### src/rtl/sm_accum_ctrl.sv
// Sequencing controller that accumulates N_TERMS sign-magnitude operands onto a
// latched bias through one sign-magnitude adder, with valid/ready on both sides.
module sm_accum_ctrl #(
  parameter int N_TERMS = 8,
  parameter int CNT_W   = 4
) (
  input  logic        clk,
  input  logic        rst,
  input  logic        start,
  input  logic [31:0] bias,
  input  logic        in_valid,
  input  logic [31:0] in_data,
  output logic        in_ready,
  output logic        out_valid,
  output logic [31:0] out_data,
  input  logic        out_ready,
  output logic        busy,
  output logic        ovf
);

  localparam int DATA_W = 32;
  localparam int MAG_W  = DATA_W - 1;
  localparam logic [CNT_W-1:0] LAST_CNT = CNT_W'(N_TERMS - 1);

  typedef enum logic [1:0] {IDLE, ACCUM, DONE} state_t;

  state_t              state;
  logic [DATA_W-1:0]   acc;
  logic [CNT_W-1:0]    count;
  logic [DATA_W:0]     add_res;
  logic                in_hs;

  // Negative zero is folded to +0 so it can never reach the accumulator.
  function automatic logic [DATA_W-1:0] sm_norm(input logic [DATA_W-1:0] x);
    return (x[MAG_W-1:0] == '0) ? '0 : x;
  endfunction

  // Returns {carry_out, sign, magnitude}; carry is only possible for like signs.
  function automatic logic [DATA_W:0] sm_add(input logic [DATA_W-1:0] a,
                                             input logic [DATA_W-1:0] b);
    logic [MAG_W-1:0] ma, mb, mag;
    logic [MAG_W:0]   sum;
    logic             sa, sb, sgn, cy;
    ma  = a[MAG_W-1:0];
    mb  = b[MAG_W-1:0];
    sa  = a[DATA_W-1] && (ma != '0);
    sb  = b[DATA_W-1] && (mb != '0);
    sum = {1'b0, ma} + {1'b0, mb};
    cy  = 1'b0;
    if (sa == sb) begin
      mag = sum[MAG_W-1:0];
      cy  = sum[MAG_W];
      sgn = sa;
    end else if (ma >= mb) begin
      mag = ma - mb;
      sgn = sa;
    end else begin
      mag = mb - ma;
      sgn = sb;
    end
    if (mag == '0) sgn = 1'b0;
    return {cy, sgn, mag};
  endfunction

  assign add_res = sm_add(acc, in_data);
  assign in_hs   = in_valid && in_ready;

  always_ff @(posedge clk) begin
    if (rst) begin
      state     <= IDLE;
      acc       <= '0;
      count     <= '0;
      in_ready  <= 1'b0;
      out_valid <= 1'b0;
      out_data  <= '0;
      busy      <= 1'b0;
      ovf       <= 1'b0;
    end else begin
      case (state)
        IDLE: begin
          if (start) begin
            acc      <= sm_norm(bias);
            count    <= '0;
            ovf      <= 1'b0;
            in_ready <= 1'b1;
            busy     <= 1'b1;
            state    <= ACCUM;
          end
        end
        ACCUM: begin
          if (in_hs) begin
            acc <= add_res[DATA_W-1:0];
            ovf <= ovf | add_res[DATA_W];
            if (count == LAST_CNT) begin
              count     <= '0;
              in_ready  <= 1'b0;
              out_valid <= 1'b1;
              out_data  <= add_res[DATA_W-1:0];
              state     <= DONE;
            end else begin
              count <= count + 1'b1;
            end
          end
        end
        DONE: begin
          if (out_ready) begin
            out_valid <= 1'b0;
            busy      <= 1'b0;
            state     <= IDLE;
          end
        end
        default: begin
          state     <= IDLE;
          in_ready  <= 1'b0;
          out_valid <= 1'b0;
          busy      <= 1'b0;
        end
      endcase
    end
  end

endmodule
### config.mk
export PLATFORM = ihp-sg13g2
export DESIGN_NAME = sm_accum_ctrl
export DESIGN_NICKNAME = d
export VERILOG_FILES = /design/src/rtl/sm_accum_ctrl.sv
export SDC_FILE = /design/constraint.sdc
export NUM_CORES = 1
export LEC_CHECK = 0
export BUFFER_PORTS_ARGS = -buffer_cell sg13g2_buf_2
export CORE_ASPECT_RATIO = 1.2
export CORE_MARGIN = 22
export CORE_UTILIZATION = 62
export CTS_CLUSTER_DIAMETER = 40
export DETAILED_ROUTE_END_ITERATION = 7
export GPL_TIMING_DRIVEN = 0
export PLACE_DENSITY = 0.84
export SLEW_MARGIN = 30
export SYNTH_ARGS = -nofsm -noshare
export SYNTH_HDL_FRONTEND = slang
export SYNTH_SLANG_ARGS = --single-unit
### constraint.sdc
create_clock -name clk -period 3.88 [get_ports clk]
set_input_delay 0.776 -clock clk [delete_from_list [all_inputs] [get_ports clk]]
set_output_delay 0.776 -clock clk [all_outputs]
set_load 0.02 [all_outputs]
==> impl_metrics.yaml <==
sta:
  slew_viol_final: 0
  clock_skew_ns: 0.00582
  hold_viol_final: 0
  post-route-period-util_pct: 99.1
  drv_fanout: 1
  setup_viol: 0
  slew_headroom_pct: 79.8
  worst_slew_pin_slew_ns: 0.507
  fmax_ghz: 0.260
  min_period_ns: 3.85
clocking:
  clkTransAtPathRegs_ns: 0.03
  htreeDepth: 4
  cts_tree: "built"
  numCtsBuffers: 17
  hold_buffers: 0
  cts_sinks: 74
  clk_latency_ns: 0.30
  clk_path_buf_depth: 2
  cts_root_buf: "buf_8"
die:
  start_util_pct: 62.9
  n_tap_cell: 0
  rows: 45
  core_sq_um: 24400
  die_x_um: 188
  dieArea_sq_um: 40600
  io_pins: 105
  die_y_um: 216
synth:
  ys_seq_elements: 74
  syn_area_per_cell_sq_um: 11.7
  dominantRegCellSynth: "dfrbpq_1"
  syn_inst: 1311
  synth_comb_area_leader: "simple AND/OR/NAND/NOR gates"
  synth_compound_area_share_pct: 25.1
  synth-xor-area-share_pct: 6.15
  synthMuxAreaShare_pct: 2.84
  netlist_area_sq_um: 15300
  synthSimpleGateAreaFrac_pct: 34.0
  synth_cell_types: 32
  yosysSeqAreaShare_pct: 23.6
  yosysWarnings: 1
min_path:
  holdCritPathClass: "register to register"
global_routing:
  grt_pass1_wl_um: 69800
  antenna_found_initial: 0
  grtUsagemetal2_pct: 37.2
  grt_overflow_total: 0
  grt_max_degree: 17
  gr-usage-metal4_pct: 1.98
  grt.total_usage_pct: 15.0
  grt_pass1_vias: 10100
  grt.metal3_usage_pct: 22.7
  grt_busiest_layer: "Metal2"
final_layout:
  syn_to_final_growth_pct: 20.9
  final_common_cell: "buf_1"
  n_antenna_cell: 0
  nets: 1687
  postLayoutCoreUtil_pct: 76.0
  drive_gt1_share_pct: 11.2
  final_cell_mix: "182 x buf_1, 148 x nor2_1, 146 x a21oi_1"
power:
  power_frac_comb_pct: 28.8
  seq_power_share_pct: 39.1
  p_int_uw: 1970
  p_sw_share_pct: 28.1
  netSwitchingPower_uw: 769
  power_density_nw_per_um2: 148
  power_uw: 2740
  peakVddDrop_mv: 2.74
  pwr-share-clk_pct: 32.2
  leakage_uw: 0.471
drt:
  final_antenna_net_count: 0
  vias_per_cell: 6.94
  drtPass1Iterations: 5
  routedWlPerCell_um: 29.1
  drt_iter0_drc: 1110
  wirelength_um: 47200
  drc: 0
  vias: 11300
critical_path:
  crit_type: "input pin to register"
  path_max_fanout: 8
  required_ns: 4.06
  worst_setup_path_start_kind: "input pin"
  worstPathArrival_ns: 4.03
  end_kind: "register"
place:
  dp_hpwl_um: 38300
  gp_congestion: 0.568
  io_buffers: 79
status:
  status: "finished with violations"
  violations: "max-fanout violations"
job:
  maxCapViolCount: 0
==> metal layers <==
metal | routed length (um) | vias up
Metal2 | 20000 | 5095
Metal4 | 6910 | 35
Metal5 | 299 | -
Metal3 | 20000 | 948
Metal1 | - | 5186
==> sequential cells by signal, indices dropped and copies added (netlist names) <==
| signal | cells |
|---|---|
| acc | 32 |
| busy | 1 |
| state | 2 |
| in_ready | 1 |
| count | 4 |
| out_data | 32 |
| out_valid | 1 |
| ovf | 1 |
==> worst max-delay path, cell delays in order <==
cell	delay (ns)
buf_4	0.07
buf_2	0.13
nor2b_1	0.16
a221oi_1	0.13
o21ai_1	0.23
a21oi_1	0.14
o21ai_1	0.14
buf_2	0.12
and3_2	0.17
buf_4	0.11
buf_4	0.13
buf_8	0.09
buf_2	0.15
o21ai_1	0.09
a221oi_1	0.22
xor2_1	0.20
nor4_1	0.19
nand4_1	0.26
nor4_2	0.17
nand4_1	0.13
buf_2	0.12
a21o_1	0.11
==> worst paths after layout <==
kind	from	to	depth (start not counted)	slack, ns
max	in_data[0]	out_data[31]$_SDFFE_PP0P_	22	0.03
min	count[3]$_SDFFE_PP0P_	count[3]$_SDFFE_PP0P_	2	0.29
max reg2reg	acc[9]$_SDFFE_PP0P_	out_data[31]$_SDFFE_PP0P_	21	0.13
min reg2reg	count[3]$_SDFFE_PP0P_	count[3]$_SDFFE_PP0P_	2	0.29
==> cell families after synthesis <==
group | count (synthesis)
compound gates | 381
simple gates | 606
xor+xnor | 65
buf+inv | 160
other cells | 1
mux | 24
flops | 74
==> layout make-up <==
cell class	count	area [sq um]
multi-input cells	1076	10600
fillers	1156	5860
flip-flops and latches	74	3630
repair buffers	216	1790
plain buffers	113	1010
clock buffers	17	749
tie cells	74	537
inverters	46	250
clock inverters	6	32.7
==> cell usage after synthesis (2+ instances only) <==
| cell type | count | area share [%] |
|---|---|---|
| a21o_1 | 35 | 2.9 |
| a21oi_1 | 146 | 8.6 |
| a221oi_1 | 38 | 3.6 |
| a22oi_1 | 35 | 2.5 |
| and2_1 | 32 | 1.9 |
| and3_1 | 7 | 0.58 |
| buf_1 | 79 | 3.7 |
| buf_2 | 22 | 1.3 |
| buf_4 | 7 | 0.66 |
| buf_8 | 6 | 0.92 |
| dfrbpq_1 | 74 | 24 |
| inv_1 | 46 | 1.6 |
| mux2_1 | 24 | 2.8 |
| nand2_1 | 138 | 6.5 |
| nand2b_1 | 55 | 3.3 |
| nand3_1 | 29 | 1.7 |
| nand3b_1 | 4 | 0.33 |
| nand4_1 | 17 | 1.2 |
| nor2_1 | 148 | 7.0 |
| nor2b_1 | 47 | 2.8 |
| nor3_1 | 47 | 2.8 |
| nor4_1 | 45 | 3.2 |
| nor4_2 | 2 | 0.28 |
| o21ai_1 | 127 | 7.5 |
| or2_1 | 21 | 1.2 |
| or3_1 | 9 | 0.75 |
| or4_1 | 3 | 0.28 |
| xnor2_1 | 32 | 3.0 |
| xor2_1 | 33 | 3.1 |
==> power groups by stage <==
stage	Sequential [uW]	Clock, uW	Combinational (uW)
6_report	1070	881	788
5_1_grt	1070	917	845
4_1_cts	1070	882	732
3_5_place_dp	1080	0	712
3_3_place_gp	1080	0	676
2_1_floorplan	1080	0	492
==> metrics by stage <==
stage	hold slack, ns	instance area [sq um]	worst slack [ns]	TNS (ns)	cells
2_1_floorplan	0.264	15900	0.676	0	1384
3_3_place_gp	0.278	16600	-0.326	-0.650	1463
3_5_place_dp	0.282	17200	-0.827	-1.66	1546
4_1_cts	0.289	18200	0.00538	0	1583
5_1_grt	0.304	18500	-0.0397	-0.0784	1622
6_report	0.294	18500	0.0333	0	1622
==> repair_timing <==
item,4_1_cts,5_1_grt
setup buffers,14,40
gates cloned,0,0
endpoints found under the setup margin,2,2
pin swaps,13,23
gates resized for setup,10,35
Note: power is estimated with default switching activity, not from simulation.
